This design was run with a modified .lib file in place of the original IHP SG13G2 PDK's. Gate delays, capacitances and power were changed (see the excerpt below), so these are not the results of the original IHP SG13G2. The PDK's .lef, .gds and wire RC files are unchanged.

**src/rtl/rbm_pkg.sv**
```systemverilog
// Shared definitions for the RBM label voter: FSM state encoding and the
// clog2 helper used to derive counter and index widths.
package rbm_pkg;

  typedef enum logic [2:0] {
    ST_IDLE    = 3'd0,
    ST_RESTART = 3'd1,
    ST_WAIT    = 3'd2,
    ST_ACCUM   = 3'd3,
    ST_SCAN    = 3'd4,
    ST_DONE    = 3'd5
  } voter_state_e;

  // Ceiling log2; clog2(1) = 0. Only evaluated on elaboration constants.
  function automatic int clog2(input int value);
    int r;
    r = 0;
    for (int i = 0; i < 31; i++) begin
      if ((1 << i) < value) r = i + 1;
    end
    return r;
  endfunction

endpackage

```
**src/rtl/rbm_argmax_scan.sv**
```systemverilog
// Sequential argmax: one candidate per step, strict greater-than update so
// ties resolve to the lowest index seen first.
module rbm_argmax_scan #(
  parameter int value_w = 5,
  parameter int idx_w   = 4
) (
  input  logic               clock,
  input  logic               reset,
  input  logic               clear,
  input  logic               step,
  input  logic [value_w-1:0] value,
  output logic [idx_w-1:0]   idx,
  output logic [idx_w-1:0]   best_idx,
  output logic [value_w-1:0] best_val
);

  always_ff @(posedge clock or negedge reset) begin
    if (!reset) begin
      idx      <= '0;
      best_idx <= '0;
      best_val <= '0;
    end else if (clear) begin
      idx      <= '0;
      best_idx <= '0;
      best_val <= '0;
    end else if (step) begin
      // best starts at 0, so an all-zero vote keeps index 0
      if (value > best_val) begin
        best_val <= value;
        best_idx <= idx;
      end
      idx <= idx + 1'b1;
    end
  end

endmodule

```
**src/rtl/rbm_label_voter.sv**
```systemverilog
// Majority-vote classifier over repeated RBM label-layer samples.
// Optional `confidence` output (winning count) enabled by RBM_VOTER_CONFIDENCE_EN.
module rbm_label_voter
  import rbm_pkg::*;
#(
  parameter int output_dim = 10,
  parameter int sample_num = 16,
  localparam int count_bitlength = clog2(sample_num + 1),
  localparam int label_bitlength = (clog2(output_dim) < 1) ? 1 : clog2(output_dim)
) (
  input  logic                       clock,
  input  logic                       reset,
  input  logic                       start,
  input  logic                       layer_finish,
  input  logic [output_dim-1:0]      InputData,
  output logic                       layer_restart,
  output logic                       busy,
  output logic [label_bitlength-1:0] label,
  output logic                       label_valid,
`ifdef RBM_VOTER_CONFIDENCE_EN
  output logic [count_bitlength-1:0] confidence,
`endif
  output voter_state_e               state_dbg
);

  // Handshake: label_valid is a one-cycle strobe with no back-pressure;
  // label (and confidence) are valid while it is high and held afterwards.

  voter_state_e                state, state_nxt;
  logic                        finish_d;
  logic                        finish_rise;
  logic [count_bitlength-1:0]  count [output_dim];
  logic [count_bitlength-1:0]  sample_cnt;
  logic [label_bitlength-1:0]  label_q;
  logic [label_bitlength-1:0]  scan_idx;
  logic [label_bitlength-1:0]  best_idx;
  logic [count_bitlength-1:0]  best_val;
  logic                        scan_clear;
  logic                        scan_step;
  logic                        scan_last;
  logic                        accum_last;

  assign finish_rise = layer_finish & ~finish_d;
  assign accum_last  = (sample_cnt == count_bitlength'(sample_num - 1));
  assign scan_last   = (scan_idx == label_bitlength'(output_dim - 1));
  assign state_dbg   = state;

  always_comb begin
    state_nxt     = state;
    layer_restart = 1'b0;
    busy          = (state != ST_IDLE);
    label_valid   = 1'b0;
    scan_clear    = 1'b0;
    scan_step     = 1'b0;
    case (state)
      ST_IDLE: begin
        if (start) begin
          scan_clear = 1'b1;
          state_nxt  = ST_RESTART;
        end
      end
      ST_RESTART: begin
        layer_restart = 1'b1;
        state_nxt     = ST_WAIT;
      end
      ST_WAIT: begin
        if (finish_rise) state_nxt = ST_ACCUM;
      end
      ST_ACCUM: begin
        state_nxt = accum_last ? ST_SCAN : ST_RESTART;
      end
      ST_SCAN: begin
        scan_step = 1'b1;
        if (scan_last) state_nxt = ST_DONE;
      end
      ST_DONE: begin
        label_valid = 1'b1;
        state_nxt   = ST_IDLE;
      end
      default: state_nxt = ST_IDLE;
    endcase
  end

  always_ff @(posedge clock or negedge reset) begin
    if (!reset) begin
      state      <= ST_IDLE;
      finish_d   <= 1'b0;
      sample_cnt <= '0;
      label_q    <= '0;
      for (int k = 0; k < output_dim; k++) count[k] <= '0;
    end else begin
      state    <= state_nxt;
      finish_d <= layer_finish;
      if (state == ST_IDLE && start) begin
        sample_cnt <= '0;
        for (int k = 0; k < output_dim; k++) count[k] <= '0;
      end else if (state == ST_ACCUM) begin
        sample_cnt <= sample_cnt + 1'b1;
        for (int k = 0; k < output_dim; k++) begin
          count[k] <= count[k] + count_bitlength'(InputData[k]);
        end
      end
      if (state == ST_DONE) label_q <= best_idx;
    end
  end

  // The scan result is final by DONE, so it is forwarded during that cycle.
  assign label = (state == ST_DONE) ? best_idx : label_q;

`ifdef RBM_VOTER_CONFIDENCE_EN
  logic [count_bitlength-1:0] conf_q;

  always_ff @(posedge clock or negedge reset) begin
    if (!reset) begin
      conf_q <= '0;
    end else if (state == ST_DONE) begin
      conf_q <= best_val;
    end
  end

  assign confidence = (state == ST_DONE) ? best_val : conf_q;
`endif

  rbm_argmax_scan #(
    .value_w (count_bitlength),
    .idx_w   (label_bitlength)
  ) u_scan (
    .clock    (clock),
    .reset    (reset),
    .clear    (scan_clear),
    .step     (scan_step),
    .value    (count[scan_idx]),
    .idx      (scan_idx),
    .best_idx (best_idx),
    .best_val (best_val)
  );

endmodule

```
**config.mk**
```make
export PLATFORM = ihp-sg13g2
export DESIGN_NAME = rbm_label_voter
export DESIGN_NICKNAME = d
export VERILOG_FILES = /design/src/rtl/rbm_pkg.sv /design/src/rtl/rbm_argmax_scan.sv /design/src/rtl/rbm_label_voter.sv
export SDC_FILE = /design/constraint.sdc
export NUM_CORES = 1
export LEC_CHECK = 0
export ABC_AREA = 1
export BUFFER_PORTS_ARGS = -buffer_cell sg13g2_buf_4
export CAP_MARGIN = 0
export CORE_MARGIN = 24
export CORE_UTILIZATION = 50
export CTS_CLUSTER_DIAMETER = 100
export DETAILED_ROUTE_END_ITERATION = 10
export GPL_ROUTABILITY_DRIVEN = 0
export LIB_FILES = /design/modified/sg13g2_stdcell_typ_1p20V_25C.lib
export PLACE_DENSITY = 0.77
export SYNTH_ARGS = -nofsm -noshare
export SYNTH_HDL_FRONTEND = slang
export SYNTH_SLANG_ARGS = --single-unit
```
**constraint.sdc**
```tcl
create_clock -name clock -period 1.15 [get_ports clock]
set_input_delay 0.115 -clock clock [delete_from_list [all_inputs] [get_ports clock]]
set_output_delay 0.115 -clock clock [all_outputs]
set_load 0.1 [all_outputs]
```
**ihp-sg13g2_excerpts/config.mk**
```make
# Some lines of ihp-sg13g2/config.mk
# A value set with ?= is a default, which the design's own settings replace.
export DONT_USE_CELLS += \
sg13g2_lgcp_1 \
sg13g2_sighold \
sg13g2_slgcp_1 \
sg13g2_dfrbp_2
export IO_PLACER_V ?= Metal2
export IO_PLACER_H ?= Metal3
export CORE_MARGIN ?= 17.5
export PLACE_DENSITY ?= 0.65
export MIN_ROUTING_LAYER    ?= Metal2
export MAX_ROUTING_LAYER    ?= Metal5
```
**ihp-sg13g2_excerpts/tech.lef**
```lef
# Some lines of ihp-sg13g2/lef/sg13g2_tech.lef
LAYER Metal2
  TYPE ROUTING ;
  DIRECTION VERTICAL ;
  PITCH 0.48 ;
  WIDTH 0.20 ;
END Metal2
LAYER Metal3
  TYPE ROUTING ;
  DIRECTION HORIZONTAL ;
  PITCH 0.42 ;
  WIDTH 0.20 ;
END Metal3
LAYER Metal4
  TYPE ROUTING ;
  DIRECTION VERTICAL ;
  PITCH 0.48 ;
  WIDTH 0.20 ;
END Metal4
LAYER Metal5
  TYPE ROUTING ;
  DIRECTION HORIZONTAL ;
  PITCH 0.42 ;
  WIDTH 0.20 ;
END Metal5
# Some lines of ihp-sg13g2/lef/sg13g2_stdcell.lef
SITE CoreSite
  CLASS CORE ;
  SIZE 0.48 BY 3.78 ;
END CoreSite
```
**ihp-sg13g2_excerpts/setRC.tcl**
```tcl
# Some lines of ihp-sg13g2/setRC.tcl
# Resistance in kohm and capacitance in pF, per um of wire. Final timing uses extracted values instead.
set_layer_rc -layer Metal2 -resistance 2.53519E-03 -capacitance 1.69121E-04
set_layer_rc -layer Metal3 -resistance 1.54329E-03 -capacitance 1.82832E-04
set_layer_rc -layer Metal4 -resistance 6.31424E-04 -capacitance 1.66454E-04
set_layer_rc -layer Metal5 -resistance 6.84051E-04 -capacitance 8.57431E-05
set_wire_rc -signal -resistance 2.07259E-03 -capacitance 1.73072E-04
set_wire_rc -clock -resistance 2.48603E-03 -capacitance 1.44812E-04
```
**ihp-sg13g2_excerpts/modified/cells.lib**
```liberty
/* modified .lib: these are not the original PDK's values */
/* Excerpt of the modified library that the flow read. Cells: for some kinds of gate, the type with
   the most instances after synthesis (run 1). It also covers part of the worst setup path after
   synthesis (run 1). Delay tables are given for some arcs of that path, cut to the rows and columns
   near its slews and loads. The other tables are samples, cut to their first index points.
   Everything else is left out. */
/* /design/modified/sg13g2_stdcell_typ_1p20V_25C.lib (modified) */
library (sg13g2_stdcell_typ_1p20V_25C) {
  delay_model : table_lookup;
  capacitive_load_unit (1,pf);
  leakage_power_unit : "1pW";
  time_unit : "1ns";
  voltage_unit : "1V";
  nom_voltage : 1.2;
  power_lut_template (POWER_7x7ds1) {
    variable_1 : input_transition_time;
    variable_2 : total_output_net_capacitance;
  }
  lu_table_template (TIMING_DELAY_7x7ds1) {
    variable_1 : input_net_transition;
    variable_2 : total_output_net_capacitance;
  }
  power_lut_template (passive_POWER_7x1ds1) {
    variable_1 : input_transition_time;
  }
  cell (sg13g2_a21oi_1) {
    area : 9.072;
    cell_leakage_power : 209.493;
    pin (Y) {
      direction : "output";
      function : "!((A1*A2)+B1)";
      max_capacitance : 0.3;
      timing () {
        related_pin : "A1";
        timing_sense : negative_unate;
        timing_type : combinational;
        cell_rise (TIMING_DELAY_7x7ds1) {
          index_1 ("0.0186, 0.0966");
          index_2 ("0.001, 0.0234, 0.039");
          values ( \
            "0.0356518, 0.135814, 0.204239", \
            "0.0552123, 0.160483, 0.22923" \
          );
        }
      }
    }
    pin (A1) {
      direction : "input";
      capacitance : 0.00379754;
      rise_capacitance : 0.00376226;
      fall_capacitance : 0.00383282;
    }
    pin (A2) {
      direction : "input";
      capacitance : 0.00384236;
      rise_capacitance : 0.00390073;
      fall_capacitance : 0.00378398;
    }
    pin (B1) {
      direction : "input";
      capacitance : 0.00362665;
      rise_capacitance : 0.00371549;
      fall_capacitance : 0.00353782;
    }
  }
  cell (sg13g2_and3_1) {
    area : 12.7008;
    cell_leakage_power : 318.257;
    pin (X) {
      direction : "output";
      function : "(A*B*C)";
      max_capacitance : 0.3;
      timing () {
        related_pin : "A";
        timing_sense : positive_unate;
        timing_type : combinational;
        cell_rise (TIMING_DELAY_7x7ds1) {
          index_1 ("0.0186, 0.0966");
          index_2 ("0.001, 0.0234, 0.039");
          values ( \
            "0.0934964, 0.172128, 0.21785", \
            "0.126568, 0.205731, 0.251752" \
          );
        }
      }
    }
    pin (A) {
      direction : "input";
      capacitance : 0.00263715;
      rise_capacitance : 0.00262974;
      fall_capacitance : 0.00264454;
    }
    pin (B) {
      direction : "input";
      capacitance : 0.00261499;
      rise_capacitance : 0.00265879;
      fall_capacitance : 0.00257118;
    }
    pin (C) {
      direction : "input";
      capacitance : 0.00262338;
      rise_capacitance : 0.00267967;
      fall_capacitance : 0.00256708;
    }
  }
  cell (sg13g2_buf_4) {
    area : 14.5152;
    pin (X) {
      direction : "output";
      function : "A";
      max_capacitance : 1.2;
      timing () {
        related_pin : "A";
        timing_sense : positive_unate;
        timing_type : combinational;
        cell_rise (TIMING_DELAY_7x7ds1) {
          index_1 ("0.3294, 0.6408");
          index_2 ("0.001, 0.0936, 0.156");
          values ( \
            "0.178575, 0.259821, 0.30064", \
            "0.240382, 0.329872, 0.371689" \
          );
        }
      }
    }
    pin (A) {
      direction : "input";
      capacitance : 0.00366513;
      rise_capacitance : 0.00382061;
      fall_capacitance : 0.00350966;
    }
  }
  cell (sg13g2_buf_8) {
    area : 23.5872;
    cell_leakage_power : 1184.5;
    pin (X) {
      direction : "output";
      function : "A";
      max_capacitance : 2.4;
    }
    pin (A) {
      direction : "input";
      capacitance : 0.00848012;
      rise_capacitance : 0.00862176;
      fall_capacitance : 0.00833849;
    }
  }
  cell (sg13g2_dfrbpq_1) {
    area : 48.9888;
    cell_leakage_power : 1118.03;
    pin (Q) {
      direction : "output";
      function : "IQ";
      max_capacitance : 0.3;
      timing () {
        related_pin : "CLK";
        timing_sense : non_unate;
        timing_type : rising_edge;
        cell_rise (TIMING_DELAY_7x7ds1) {
          index_1 ("0.0186, 0.0966");
          index_2 ("0.0648, 0.108");
          values ( \
            "0.336742, 0.456284", \
            "0.374646, 0.494267" \
          );
        }
      }
    }
    pin (CLK) {
      direction : "input";
      capacitance : 0.0026312;
      rise_capacitance : 0.00282088;
      fall_capacitance : 0.00240989;
      internal_power () {
        rise_power (passive_POWER_7x1ds1) {
          index_1 ("0.0186, 0.0966");
          values ( \
            "0.0169016, 0.0163106" \
          );
        }
      }
    }
    pin (D) {
      direction : "input";
      capacitance : 0.00134864;
      rise_capacitance : 0.00133905;
      fall_capacitance : 0.00135823;
    }
    pin (RESET_B) {
      direction : "input";
      capacitance : 0.00483233;
      rise_capacitance : 0.00484176;
      fall_capacitance : 0.00482446;
    }
    ff (IQ,IQN) {
      clear : "RESET_B'";
      clocked_on : "CLK";
      next_state : "D";
    }
  }
  cell (sg13g2_inv_1) {
    area : 5.4432;
    cell_leakage_power : 93.2447;
    pin (Y) {
      direction : "output";
      function : "!(A)";
      max_capacitance : 0.3;
      timing () {
        related_pin : "A";
        timing_sense : negative_unate;
        timing_type : combinational;
        cell_fall (TIMING_DELAY_7x7ds1) {
          index_1 ("0.0186, 0.0966");
          index_2 ("0.001, 0.0234");
          values ( \
            "0.0125268, 0.0454534", \
            "0.025001, 0.0742455" \
          );
        }
      }
      internal_power () {
        related_pin : "A";
        rise_power (POWER_7x7ds1) {
          index_1 ("0.0186, 0.0966");
          index_2 ("0.001, 0.0234, 0.039");
          values ( \
            "0.00252049, 0.0032412, 0.00323129", \
            "0.00251975, 0.00284001, 0.00296727" \
          );
        }
      }
    }
    pin (A) {
      direction : "input";
      capacitance : 0.00295347;
      rise_capacitance : 0.00300678;
      fall_capacitance : 0.00290018;
    }
  }
  cell (sg13g2_mux2_1) {
    area : 18.144;
    cell_leakage_power : 524.702;
    pin (X) {
      direction : "output";
      function : "(!S*A0)+(S*A1)";
      max_capacitance : 0.3;
      timing () {
        related_pin : "A0";
        timing_sense : positive_unate;
        timing_type : combinational;
        cell_rise (TIMING_DELAY_7x7ds1) {
          index_1 ("0.0186, 0.0966");
          index_2 ("0.001, 0.0234");
          values ( \
            "0.0583219, 0.110455", \
            "0.0845385, 0.136917" \
          );
        }
      }
    }
    pin (A0) {
      direction : "input";
      capacitance : 0.00244688;
      rise_capacitance : 0.00248425;
      fall_capacitance : 0.00240951;
    }
    pin (A1) {
      direction : "input";
      capacitance : 0.00253846;
      rise_capacitance : 0.00257567;
      fall_capacitance : 0.00250124;
    }
    pin (S) {
      direction : "input";
      capacitance : 0.00444427;
      rise_capacitance : 0.004485;
      fall_capacitance : 0.00440355;
    }
  }
  cell (sg13g2_nand2_1) {
    area : 7.2576;
    cell_leakage_power : 170.616;
    pin (Y) {
      direction : "output";
      function : "!(A*B)";
      max_capacitance : 0.3;
      timing () {
        related_pin : "A";
        timing_sense : negative_unate;
        timing_type : combinational;
        cell_rise (TIMING_DELAY_7x7ds1) {
          index_1 ("0.0186, 0.0966");
          index_2 ("0.001, 0.0234");
          values ( \
            "0.0147667, 0.0564592", \
            "0.0284086, 0.0841834" \
          );
        }
      }
      internal_power () {
        related_pin : "B";
        rise_power (POWER_7x7ds1) {
          index_1 ("0.0186, 0.0966, 0.174");
          index_2 ("0.001, 0.0234, 0.039");
          values ( \
            "0.00260868, 0.00280599, 0.00277299", \
            "0.00240467, 0.00262394, 0.00263089", \
            "0.00256025, 0.00254147, 0.0025911" \
          );
        }
      }
    }
    pin (A) {
      direction : "input";
      capacitance : 0.00277049;
      rise_capacitance : 0.00281053;
      fall_capacitance : 0.00273045;
    }
    pin (B) {
      direction : "input";
      capacitance : 0.002859;
      rise_capacitance : 0.00297219;
      fall_capacitance : 0.00274579;
    }
  }
  cell (sg13g2_nor2_1) {
    area : 7.2576;
    cell_leakage_power : 130.19;
    pin (Y) {
      direction : "output";
      function : "!(A+B)";
      max_capacitance : 0.3;
    }
    pin (A) {
      direction : "input";
      capacitance : 0.00370963;
      rise_capacitance : 0.00367486;
      fall_capacitance : 0.0037444;
    }
    pin (B) {
      direction : "input";
      capacitance : 0.00356125;
      rise_capacitance : 0.00365118;
      fall_capacitance : 0.00347131;
    }
  }
  cell (sg13g2_nor3_1) {
    area : 9.072;
    pin (Y) {
      direction : "output";
      function : "!(A+B+C)";
      max_capacitance : 0.3;
      timing () {
        related_pin : "C";
        timing_sense : negative_unate;
        timing_type : combinational;
        cell_rise (TIMING_DELAY_7x7ds1) {
          index_1 ("0.0186, 0.0966");
          index_2 ("0.0648, 0.108");
          values ( \
            "0.469739, 0.756502", \
            "0.492973, 0.780839" \
          );
        }
      }
    }
    pin (A) {
      direction : "input";
      capacitance : 0.0036734;
      rise_capacitance : 0.00362356;
      fall_capacitance : 0.00372322;
    }
    pin (B) {
      direction : "input";
      capacitance : 0.00368716;
      rise_capacitance : 0.00367543;
      fall_capacitance : 0.00369889;
    }
    pin (C) {
      direction : "input";
      capacitance : 0.00353649;
      rise_capacitance : 0.00363094;
      fall_capacitance : 0.00344203;
    }
  }
  cell (sg13g2_o21ai_1) {
    area : 9.072;
    cell_leakage_power : 172.23;
    pin (Y) {
      direction : "output";
      function : "!((A1+A2)*B1)";
      max_capacitance : 0.3;
      timing () {
        related_pin : "A1";
        timing_sense : negative_unate;
        timing_type : combinational;
        cell_rise (TIMING_DELAY_7x7ds1) {
          index_1 ("0.0186, 0.0966, 0.174");
          index_2 ("0.001, 0.0234");
          values ( \
            "0.0501311, 0.16772", \
            "0.0715112, 0.192024", \
            "0.085413, 0.212824" \
          );
        }
      }
    }
    pin (A1) {
      direction : "input";
      capacitance : 0.00374242;
      rise_capacitance : 0.00384524;
      fall_capacitance : 0.0036396;
    }
    pin (A2) {
      direction : "input";
      capacitance : 0.00370807;
      rise_capacitance : 0.00391557;
      fall_capacitance : 0.00350056;
    }
    pin (B1) {
      direction : "input";
      capacitance : 0.00356269;
      rise_capacitance : 0.00366258;
      fall_capacitance : 0.0034628;
    }
  }
  cell (sg13g2_or2_1) {
    area : 9.072;
    cell_leakage_power : 268.854;
    pin (X) {
      direction : "output";
      function : "(A+B)";
      max_capacitance : 0.3;
      timing () {
        related_pin : "A";
        timing_sense : positive_unate;
        timing_type : combinational;
        cell_rise (TIMING_DELAY_7x7ds1) {
          index_1 ("0.6408, 1.263");
          index_2 ("0.001, 0.0234");
          values ( \
            "0.190788, 0.264597", \
            "0.250974, 0.336167" \
          );
        }
      }
    }
    pin (A) {
      direction : "input";
      capacitance : 0.00241938;
      rise_capacitance : 0.00241011;
      fall_capacitance : 0.00242863;
    }
    pin (B) {
      direction : "input";
      capacitance : 0.00225118;
      rise_capacitance : 0.00230198;
      fall_capacitance : 0.00220036;
    }
  }
  cell (sg13g2_xnor2_1) {
    area : 14.5152;
    cell_leakage_power : 362.267;
    pin (Y) {
      direction : "output";
      function : "!(A^B)";
      max_capacitance : 0.3;
      timing () {
        related_pin : "A";
        timing_sense : non_unate;
        timing_type : combinational;
        cell_rise (TIMING_DELAY_7x7ds1) {
          index_1 ("0.0186, 0.0966");
          index_2 ("0.001, 0.0234, 0.039");
          values ( \
            "0.0511323, 0.17523, 0.259766", \
            "0.0770215, 0.205468, 0.290346" \
          );
        }
      }
    }
    pin (A) {
      direction : "input";
      capacitance : 0.00573423;
      rise_capacitance : 0.00576808;
      fall_capacitance : 0.00570037;
    }
    pin (B) {
      direction : "input";
      capacitance : 0.00519008;
      rise_capacitance : 0.0052118;
      fall_capacitance : 0.00516835;
    }
  }
}
```
(results with the modified .lib)
# Use of the excerpt's cells after synthesis (run 1)
# synth_cells_by_type
lib_cell	count	area_um2
nand2_1	125	907.2
inv_1	119	647.7
dfrbpq_1	76	3723.1
o21ai_1	36	326.6
a21oi_1	30	272.2
nor2_1	29	210.5
nor3_1	24	217.7
buf_8	9	212.3
and3_1	5	63.5
mux2_1	4	72.6
or2_1	4	36.3
buf_4	2	29.0
xnor2_1	1	14.5
types not in the excerpt (14)	104	1128.6
total	568	7861.8

# Slew, load and delay along the worst setup path after synthesis (run 1)
# No wires, ideal clock.
# synth_launch
path_type	reg-to-reg
launch_clk_at_ns	0.0000
# synth_path_arcs
lib_cell	arc	edge_in_out	in_slew_ns	fanout	load_cap_pF	arc_delay_ns	out_arrival_ns
dfrbpq_1	CLK->Q	rise->rise	0.0000	2	0.1038	0.4357	0.4357
buf_4	A->X	rise->rise	0.4255	6	0.0261	0.2204	0.6560
inv_1	A->Y	rise->fall	0.0574	1	0.0034	0.0232	0.6792
nor3_1	C->Y	fall->rise	0.0156	2	0.1024	0.7184	1.3977
or2_1	A->X	rise->rise	0.9738	1	0.0013	0.2242	1.6219
# synth_capture
t_arrival_ns	1.6219
t_required_ns	1.0268
setup_slack_ns	-0.5951

(results with the modified .lib)
==> results of run 1 <==
metrics by stage:
step / utilization [%] / hold slack [ns]
global placement: 54.3 / 0.208
finish: 59.9 / 0.0242
floorplan: - / 0.147
CTS: 58.8 / 0.00980
global route: 59.9 / 0.0154
detailed placement: 54.3 / 0.208
synthesized netlist by cell type (all sizes together):
library cell	number	area, um^2
a21o	2	25.4
a21oi	30	272
a221oi	1	14.5
and3	5	63.5
buf	24	464
dfrbpq	76	3720
inv	123	688
mux2	4	72.6
nand2	134	1010
nand2b	7	68.9
nand3	58	526
nand3b	1	12.7
nor2	34	265
nor3	28	283
o21ai	36	327
or2	4	36.3
xnor2	1	14.5
power by group:
part | switching [mW] | internal (mW) | total [mW]
Combinational | 1.28 | 1.33 | 2.61
Sequential | 0.189 | 6.56 | 6.75
Clock | 0.717 | 2.27 | 2.99
worst min-delay path by stage:
stage | slack [ns] | start | end
after floorplan | 0.15 | layer_finish | finish_d
after global placement | 0.21 | layer_finish | finish_d
after detailed placement | 0.21 | layer_finish | finish_d
after CTS | 0.01 | InputData[7] | count[11]
after global routing | 0.02 | InputData[7] | count[10]
final | 0.02 | InputData[7] | count[11]
cell families after synthesis:
group / Yosys count / share of synthesized area [%]
simple gates: 271 / 28.8
compound gates: 69 / 8.12
flops: 76 / 47.4
xor+xnor: 1 / 0.185
mux: 4 / 0.923
buf+inv: 147 / 14.7
repair_timing:
item	CTS	global route
hold endpoints to repair	12	0
hold buffers	11	0
setup buffers	1	7
setup endpoints to repair	4	19
resized for setup	0	16
pin swaps	1	1
sequential cells by signal, summed over array words and instances (netlist names):
register	flops
count	50
sample_cnt	5
u_scan.best_val	5
label_q	4
u_scan.best_idx	4
u_scan.idx	4
state_dbg	3
finish_d	1
final cells by class:
type / count / area, um^2 / share of cell area (%)
clock buffer: 28 / 474 / 5.22
clock inverter: 3 / 16.3 / 0.180
inverter: 123 / 688 / 7.58
multi-input combinational: 345 / 3020 / 33.2
sequential: 76 / 3730 / 41.1
timing repair buffer: 97 / 1150 / 12.7
worst max-delay path, cell delays in order (launching register included):
cell and delay (ns):
dfrbpq_1 0.27, inv_2 0.05, buf_2 0.11, nand3_1 0.04, nand3_1 0.06, nand3_1 0.05, nand2_1 0.04, nand2b_1 0.03
nand2_1 0.03, inv_1 0.02, nand2_1 0.03, inv_1 0.02, nand2_2 0.06, nand2_2 0.04, buf_4 0.09, nand2_1 0.04
nand2_2 0.02
per-layer routing:
metal / track usage [%] / share of wire (%)
Metal2: 15.9 / 55
Metal3: 9.24 / 41
Metal4: 0 / 3.2
Metal5: 0 / 0
==> impl_metrics.py, run 1 <==
metrics = {
    "status": {
        "status": "finished, violations left",
        "violations": "max-fanout violations",
    },
    "finish": {
        "layout_common_cells": "nand2_1, inv_1, dfrbpq_1",
        "stdcell_area_mm2": 0.00907,
        "fillers": 824,
        "drive_above_1_share_pct": 14.6,
        "mostFrequentLayoutCell": "nand2_1",
        "antenna_cells_inserted": 0,
        "nNetsFinal": 674,
        "syn_to_final_growth_pct": 15.4,
        "stdcell_count": 672,
    },
    "sta": {
        "setup_viol": 0,
        "maxSlewHeadroom_pct": 91.5,
        "finalHoldViolCount": 0,
        "post-route-period-util_pct": 95.2,
        "tightest_slew_ns": 0.214,
        "clock-skew-final_ns": 0.00427,
        "setup_slack_ns": 0.0554,
        "drv_slew": 0,
        "clock.fmax_mhz": 914,
        "drv_fanout": 1,
        "post-route-min-period_ns": 1.09,
        "tns_ns": 0,
    },
    "floorplanning": {
        "fp-row-count": 32,
        "fp.dieArea_mm2": 0.0301,
        "pin_count": 24,
        "die_w_um": 173,
        "core-area_mm2": 0.0152,
        "start_util_pct": 51.9,
        "taps": 0,
        "die_h_um": 173,
    },
    "drt": {
        "wl_metal4_um": 427,
        "drc": 0,
        "drtPass1Iterations": 4,
        "vias_per_cell": 5.50,
        "final_antenna_net_count": 0,
        "drt_iter0_markers": 179,
        "wl_metal2_um": 7360,
        "vias": 3693,
        "wl_metal3_um": 5510,
        "wl_per_cell_um": 19.8,
        "drt_wl_total_um": 13300,
    },
    "setup_path": {
        "arrival_ns": 1.30,
        "critPathKind": "reg -> reg",
        "reg2reg_depth": 16,
        "crit_fanout": 6,
        "critPathCapture": "u_scan.best_idx[3]",
        "r2r-start": "u_scan.idx[0]",
        "end_kind": "flip-flop",
        "startpoint": "u_scan.idx[0]",
        "worstPathRequired_ns": 1.35,
        "startpoint_type": "flip-flop",
        "rrSetupSlack_ns": 0.06,
        "regToRegEndpoint": "u_scan.best_idx[3]",
    },
    "yosys": {
        "synth-seq-cells": 76,
        "synth_sequential_area_ratio_pct": 47.4,
        "ys_warn_count": 1,
        "syn_nets": 582,
        "synth_cell_types": 27,
        "synth_cells": 568,
        "synth.avg_cell_area_um2": 13.8,
        "mappedNetlistArea_mm2": 0.00786,
    },
    "clock_network": {
        "cts_max_level": 4,
        "cts.sinks": 76,
        "path_clk_slew_ns": 0.03,
        "cts_tree": "built",
        "clk_path_buf_depth": 2,
        "insertion_delay_ns": 0.32,
        "cts_root_buffer": "buf_4",
        "cts_inserted_buffers": 17,
    },
    "global_routing": {
        "grt_max_degree": 17,
        "first_global_vias": 3688,
        "grt_overflow": 0,
        "antenna_found_initial": 0,
        "grt_pass1_wl_um": 21800,
        "grt_usage_pct": 6.09,
    },
    "placement": {
        "place_ws_ns": 0.0232,
        "dp_hpwl_um": 10300,
        "placement.cell_area_mm2": 0.00823,
        "port_buffers": 23,
        "dp.cells": 622,
    },
    "power": {
        "p_total_mw": 12.4,
        "ir_worst_vdd_uv": 27300,
        "power_density_mw_per_mm2": 1360,
        "p_leak_nw": 763,
    },
    "worst_hold_path": {
        "min_path_cells": 5,
        "min_path_type": "in -> reg",
    },
    "run": {
        "drv_cap": 0,
    },
}
Power figures use the tool's default switching activity.
==> run 2, diff against run 1 <==
--- a/config.mk
+++ b/config.mk
@@ -9,12 +9,12 @@
 export BUFFER_PORTS_ARGS = -buffer_cell sg13g2_buf_4
 export CAP_MARGIN = 0
 export CORE_MARGIN = 24
-export CORE_UTILIZATION = 50
+export CORE_UTILIZATION = 40
 export CTS_CLUSTER_DIAMETER = 100
 export DETAILED_ROUTE_END_ITERATION = 10
 export GPL_ROUTABILITY_DRIVEN = 0
 export LIB_FILES = /design/modified/sg13g2_stdcell_typ_1p20V_25C.lib
-export PLACE_DENSITY = 0.77
+export PLACE_DENSITY = 0.65
 export SYNTH_ARGS = -nofsm -noshare
 export SYNTH_HDL_FRONTEND = slang
 export SYNTH_SLANG_ARGS = --single-unit
(results with the modified .lib)
==> run 2 against run 1 <==
  * The flow still finishes with violations (max-fanout violations)
  * Register-to-register slack barely moved
  * Clock power up 73%
  * Final cell count is 3.6% lower
  * Cell area is 0.64% higher
  * Largest cell class unchanged
  * Largest power group unchanged
==> impl_metrics.py, run 2 (same netlist as run 1, synthesis figures left out) <==
metrics = {
    "floorplanning": {
        "pin_count": 24,
        "fp-row-count": 36,
        "taps": 0,
        "die_h_um": 188,
        "start_util_pct": 41.2,
        "die_w_um": 188,
        "fp.dieArea_mm2": 0.0354,
        "core-area_mm2": 0.0191,
    },
    "drt": {
        "routed.top_layer": "Metal4",
        "wl_per_cell_um": 20.7,
        "wl_metal3_um": 5640,
        "drt_iter0_markers": 197,
        "drt_wl_total_um": 13400,
        "drc": 0,
        "final_antenna_net_count": 0,
        "vias": 3612,
        "wl_metal2_um": 7510,
        "vias_per_cell": 5.57,
        "wl_metal4_um": 291,
        "drtPass1Iterations": 4,
    },
    "finish": {
        "antenna_cells_inserted": 0,
        "mostFrequentLayoutCell": "nand2_1",
        "largest_register_ffs": 50,
        "stdcell_area_mm2": 0.00913,
        "largest_registers": "count (50), sample_cnt (5), u_scan.best_val (5)",
        "nNetsFinal": 649,
        "stdcell_count": 648,
        "postLayoutCoreUtil_pct": 47.9,
        "regMostFlops": "count",
        "regArea_mm2": 0.00373,
        "layout_common_cells": "nand2_1, inv_1, dfrbpq_1",
        "fillers": 1175,
        "syn_to_final_growth_pct": 16.1,
        "multi_input_area_mm2": 0.00302,
        "drive_above_1_share_pct": 15.3,
    },
    "sta": {
        "tns_ns": 0,
        "clock-skew-final_ns": 0.0118,
        "post-route-min-period_ns": 1.09,
        "clock.fmax_mhz": 919,
        "drv_fanout": 1,
        "maxSlewHeadroom_pct": 91.2,
        "rsz0062_at_grt": "true",
        "setup_viol": 0,
        "drv_slew": 0,
        "tightest_slew_ns": 0.221,
        "hold_slack_ns": 0.0354,
        "setup_slack_ns": 0.0616,
        "post-route-period-util_pct": 94.6,
        "finalHoldViolCount": 0,
    },
    "global_routing": {
        "antenna_found_initial": 0,
        "first_global_vias": 3777,
        "grt_max_degree": 17,
        "grt_overflow": 0,
        "grt_usage_pct": 5.35,
        "grt_pass1_wl_um": 22400,
    },
    "setup_path": {
        "rrSetupSlack_ns": 0.06,
        "startpoint": "u_scan.idx[2]",
        "end_kind": "flip-flop",
        "regToRegEndpoint": "u_scan.best_idx[2]",
        "reg2reg_depth": 18,
        "critPathCapture": "u_scan.best_idx[2]",
        "critPathKind": "reg -> reg",
        "startpoint_type": "flip-flop",
        "arrival_ns": 1.26,
        "worstPathRequired_ns": 1.32,
        "r2r-start": "u_scan.idx[2]",
        "crit_fanout": 8,
    },
    "placement": {
        "dp_hpwl_um": 10300,
        "port_buffers": 23,
        "placement.cell_area_mm2": 0.00818,
        "dp.cells": 611,
        "place_ws_ns": 0.0408,
    },
    "clock_network": {
        "cts.sinks": 76,
        "cts_tree": "built",
        "cts_inserted_buffers": 17,
        "cts_max_level": 4,
        "insertion_delay_ns": 0.28,
        "path_clk_slew_ns": 0.03,
        "cts_root_buffer": "buf_8",
        "clk_path_buf_depth": 2,
    },
    "status": {
        "status": "finished, violations left",
        "violations": "max-fanout violations",
    },
    "worst_hold_path": {
        "min_path_type": "in -> async",
    },
    "power": {
        "power_density_mw_per_mm2": 1560,
        "p_leak_nw": 1160,
        "ir_worst_vdd_uv": 13800,
        "p_total_mw": 14.3,
    },
    "run": {
        "drv_cap": 0,
    },
}
-- run 2: timing repair --
action / CTS / global route
hold buffers: 2 / 0
gates resized for setup: 0 / 10
setup endpoints to repair: 0 / 13
setup buffers: 0 / 3
hold endpoints to repair: 2 / 0
-- run 2: final cells by class --
class	instances	area share (%)
flip-flops and latches	76	40.9
multi-input cells	345	33.1
repair buffers	72	9.20
clock buffers	28	9.08
inverters	123	7.53
clock inverters	4	0.238
-- run 2: metal layers --
metal / GRT usage [%] / vias to the layer above
Metal5: 0 / -
Metal4: 0 / 0
Metal3: 8.15 / 39
Metal2: 13.9 / 1603
Metal1: - / 1970
-- run 2: worst min-delay path by stage --
| stage | to | slack (ns) | cells after the start |
|---|---|---|---|
| 2_1_floorplan | finish_d | 0.15 | 0 |
| 3_3_place_gp | finish_d | 0.21 | 1 |
| 3_5_place_dp | finish_d | 0.21 | 1 |
| 4_1_cts | count[32] | 0.02 | 1 |
| 5_1_grt | count[26] | 0.03 | 5 |
| 6_report | count[32] | 0.04 | 1 |
-- run 2: where the power goes --
part	total, mW	internal, mW	switching, mW
sequential	6.76	6.57	0.185
clock	5.17	4.28	0.893
combinational	2.36	1.11	1.24
total	14.3	12.0	2.32
-- run 2: critical path, cell delays in order (launching register included) --
cell and delay, ns:
dfrbpq_2 0.19, buf_8 0.09, inv_8 0.02, buf_4 0.09, nand2_1 0.04, nand3_1 0.02, nand3_1 0.07, nand3_1 0.05
nand3_1 0.05, nand2_1 0.03, inv_1 0.02, nand2_1 0.02, nand2_1 0.03, inv_1 0.02, nand2_2 0.05, nand2_2 0.04
buf_2 0.09, nand2_1 0.04, nand2_1 0.02
==> run 3, diff against run 2 <==
--- a/config.mk
+++ b/config.mk
@@ -10,6 +10,7 @@
 export CAP_MARGIN = 0
 export CORE_MARGIN = 24
 export CORE_UTILIZATION = 40
+export CTS_BUF_LIST = sg13g2_buf_16
 export CTS_CLUSTER_DIAMETER = 100
 export DETAILED_ROUTE_END_ITERATION = 10
 export GPL_ROUTABILITY_DRIVEN = 0
(results with the modified .lib)
==> run 3 against run 2 <==
  * The flow still finishes with violations (max-fanout violations)
  * Flip-flop and latch count is the same
  * First-iteration DRC count shrank 18%
  * Combinational power grew 2%
  * Global-route usage is essentially flat
  * Clock power shrank 1%
  * Routed wire length is essentially flat
  * Clock skew shrank 0.0021 ns
  * Critical path depth shrank 3
  * Largest cell class unchanged
==> impl_metrics.py, run 3 (same netlist as run 1, synthesis figures left out) <==
metrics = {
    "status": {
        "status": "finished, violations left",
        "violations": "max-fanout violations",
    },
    "power": {
        "clockPowerShare_pct": 35.9,
        "p_int_mw": 11.9,
        "p_leak_nw": 1160,
        "power.sequential.fraction_pct": 47.3,
        "p_sw_share_pct": 16.3,
        "p_switching_mw": 2.33,
        "ir_worst_vdd_uv": 14600,
        "combPwrFrac_pct": 16.8,
        "power_density_mw_per_mm2": 1560,
    },
    "drt": {
        "drt_wl_total_um": 13400,
        "wl_metal3_um": 5650,
        "wl_metal4_um": 312,
        "vias": 3640,
        "drtPass1Iterations": 4,
        "drt_iter0_markers": 161,
        "vias_per_cell": 5.61,
        "wl_per_cell_um": 20.7,
        "drc": 0,
        "wl_metal2_um": 7480,
        "final_antenna_net_count": 0,
    },
    "sta": {
        "post-route-period-util_pct": 93.6,
        "clock-skew-final_ns": 0.00973,
        "rsz0062_at_grt": "true",
        "tightest_slew_ns": 0.222,
        "finalHoldViolCount": 0,
        "post-route-min-period_ns": 1.08,
        "tns_ns": 0,
        "setup_viol": 0,
        "maxSlewHeadroom_pct": 91.1,
        "drv_fanout": 1,
        "hold_slack_ns": 0.0657,
        "clock.fmax_mhz": 929,
        "drv_slew": 0,
    },
    "finish": {
        "postLayoutCoreUtil_pct": 47.9,
        "mostFrequentLayoutCell": "inv_1",
        "antenna_cells_inserted": 0,
        "largest_registers": "count (50), sample_cnt (5), u_scan.best_val (5)",
        "largest_register_ffs": 50,
        "stdcell_count": 649,
        "regMostFlops": "count",
        "multi_input_area_mm2": 0.00302,
        "regArea_mm2": 0.00373,
        "nNetsFinal": 650,
        "layout_common_cells": "inv_1, nand2_1, dfrbpq_1",
        "syn_to_final_growth_pct": 16.2,
        "drive_above_1_share_pct": 15.1,
        "fillers": 1178,
    },
    "floorplanning": {
        "taps": 0,
        "die_h_um": 188,
        "fp.dieArea_mm2": 0.0354,
        "pin_count": 24,
        "core-area_mm2": 0.0191,
        "fp-row-count": 36,
        "die_w_um": 188,
        "start_util_pct": 41.2,
    },
    "global_routing": {
        "first_global_vias": 3775,
        "grt_pass1_wl_um": 22300,
        "grt_max_degree": 17,
        "grt_overflow": 0,
        "antenna_found_initial": 0,
        "grt_usage_pct": 5.32,
    },
    "run": {
        "drv_cap": 0,
    },
    "setup_path": {
        "worstPathRequired_ns": 1.24,
        "regToRegEndpoint": "u_scan.best_idx[3]",
        "crit_fanout": 7,
        "end_kind": "flip-flop",
        "startpoint_type": "flip-flop",
        "rrSetupSlack_ns": 0.07,
        "reg2reg_depth": 15,
        "critPathKind": "reg -> reg",
        "arrival_ns": 1.17,
        "r2r-start": "u_scan.idx[2]",
    },
    "worst_hold_path": {
        "hp-start": "InputData[5]",
        "min_path_type": "in -> reg",
        "holdPathEnd": "count[20]",
        "min_path_cells": 3,
    },
    "clock_network": {
        "path_clk_slew_ns": 0.02,
        "clk_path_buf_depth": 2,
        "cts.sinks": 76,
        "cts_root_buffer": "buf_16",
        "cts_inserted_buffers": 17,
        "cts_tree": "built",
        "insertion_delay_ns": 0.20,
        "cts_max_level": 4,
    },
    "placement": {
        "port_buffers": 23,
        "dp_hpwl_um": 10300,
        "dp.cells": 611,
    },
}
## run 3: power groups by stage
stage                     Combinational, mW  Sequential, mW  Clock (mW)
after detailed placement               2.31            6.80           0
after global routing                   2.62            6.80        5.25
after global placement                 2.26            6.79           0
after CTS                              2.33            6.76        5.17
after floorplan                        1.80            6.85           0
final                                  2.40            6.76        5.12
## run 3: how the worst max path moves through the flow
| stage | end | slack [ns] | startpoint |
|---|---|---|---|
| finish | u_scan.best_idx[3] | 0.07 | u_scan.idx[2] |
| global route | count[24] | -0.008 | state_dbg[1] |
| CTS | count[49] | 0.03 | state_dbg[1] |
| detailed placement | u_scan.best_idx[3] | 0.04 | u_scan.idx[2] |
| global placement | u_scan.best_idx[3] | 0.07 | u_scan.idx[0] |
| floorplan | state_dbg[1] | -0.04 | state_dbg[0] |
## run 3: layout make-up
cell class,instances,share of cell area (%)
inverter,123,7.52
clock buffer,17,8.44
sequential,76,40.8
clock inverter,15,0.893
multi-input combinational,345,33.1
timing repair buffer,73,9.23
## run 3: worst max-delay path: stages, from the launching register on
cell,delay (ns)
dfrbpq_2,0.19
buf_8,0.09
buf_4,0.10
nand2_1,0.04
nand2_1,0.03
nand2_1,0.03
nand3_1,0.04
nand3_1,0.07
nand3_1,0.03
nand2_1,0.04
inv_1,0.03
nand3b_1,0.06
nand2_2,0.05
buf_1,0.10
nand3_1,0.06
nand2_2,0.02
## run 3: layer usage
layer   vias up  GRT usage (%)  share of wire, %
Metal3       57           8.24                42
Metal5        -              0                 0
Metal1     1975              -                 -
Metal4        0              0               2.3
Metal2     1608           13.6                56
## run 3: what timing repair did
| action | 4_1_cts | 5_1_grt |
|---|---|---|
| setup buffers | 0 | 5 |
| hold buffers | 1 | 0 |
| endpoints found under the hold margin | 1 | 0 |
| endpoints found under the setup margin | 0 | 8 |
| gates resized for setup | 0 | 11 |
## run 3: per-stage QoR
stage	cell area (um^2)	setup slack, ns	power [mW]
after floorplan	7880	-0.0440	8.65
after global placement	8180	0.0671	9.06
after detailed placement	8180	0.0408	9.12
after CTS	9050	0.0309	14.3
after global routing	9140	-0.00783	14.7
final	9140	0.0740	14.3
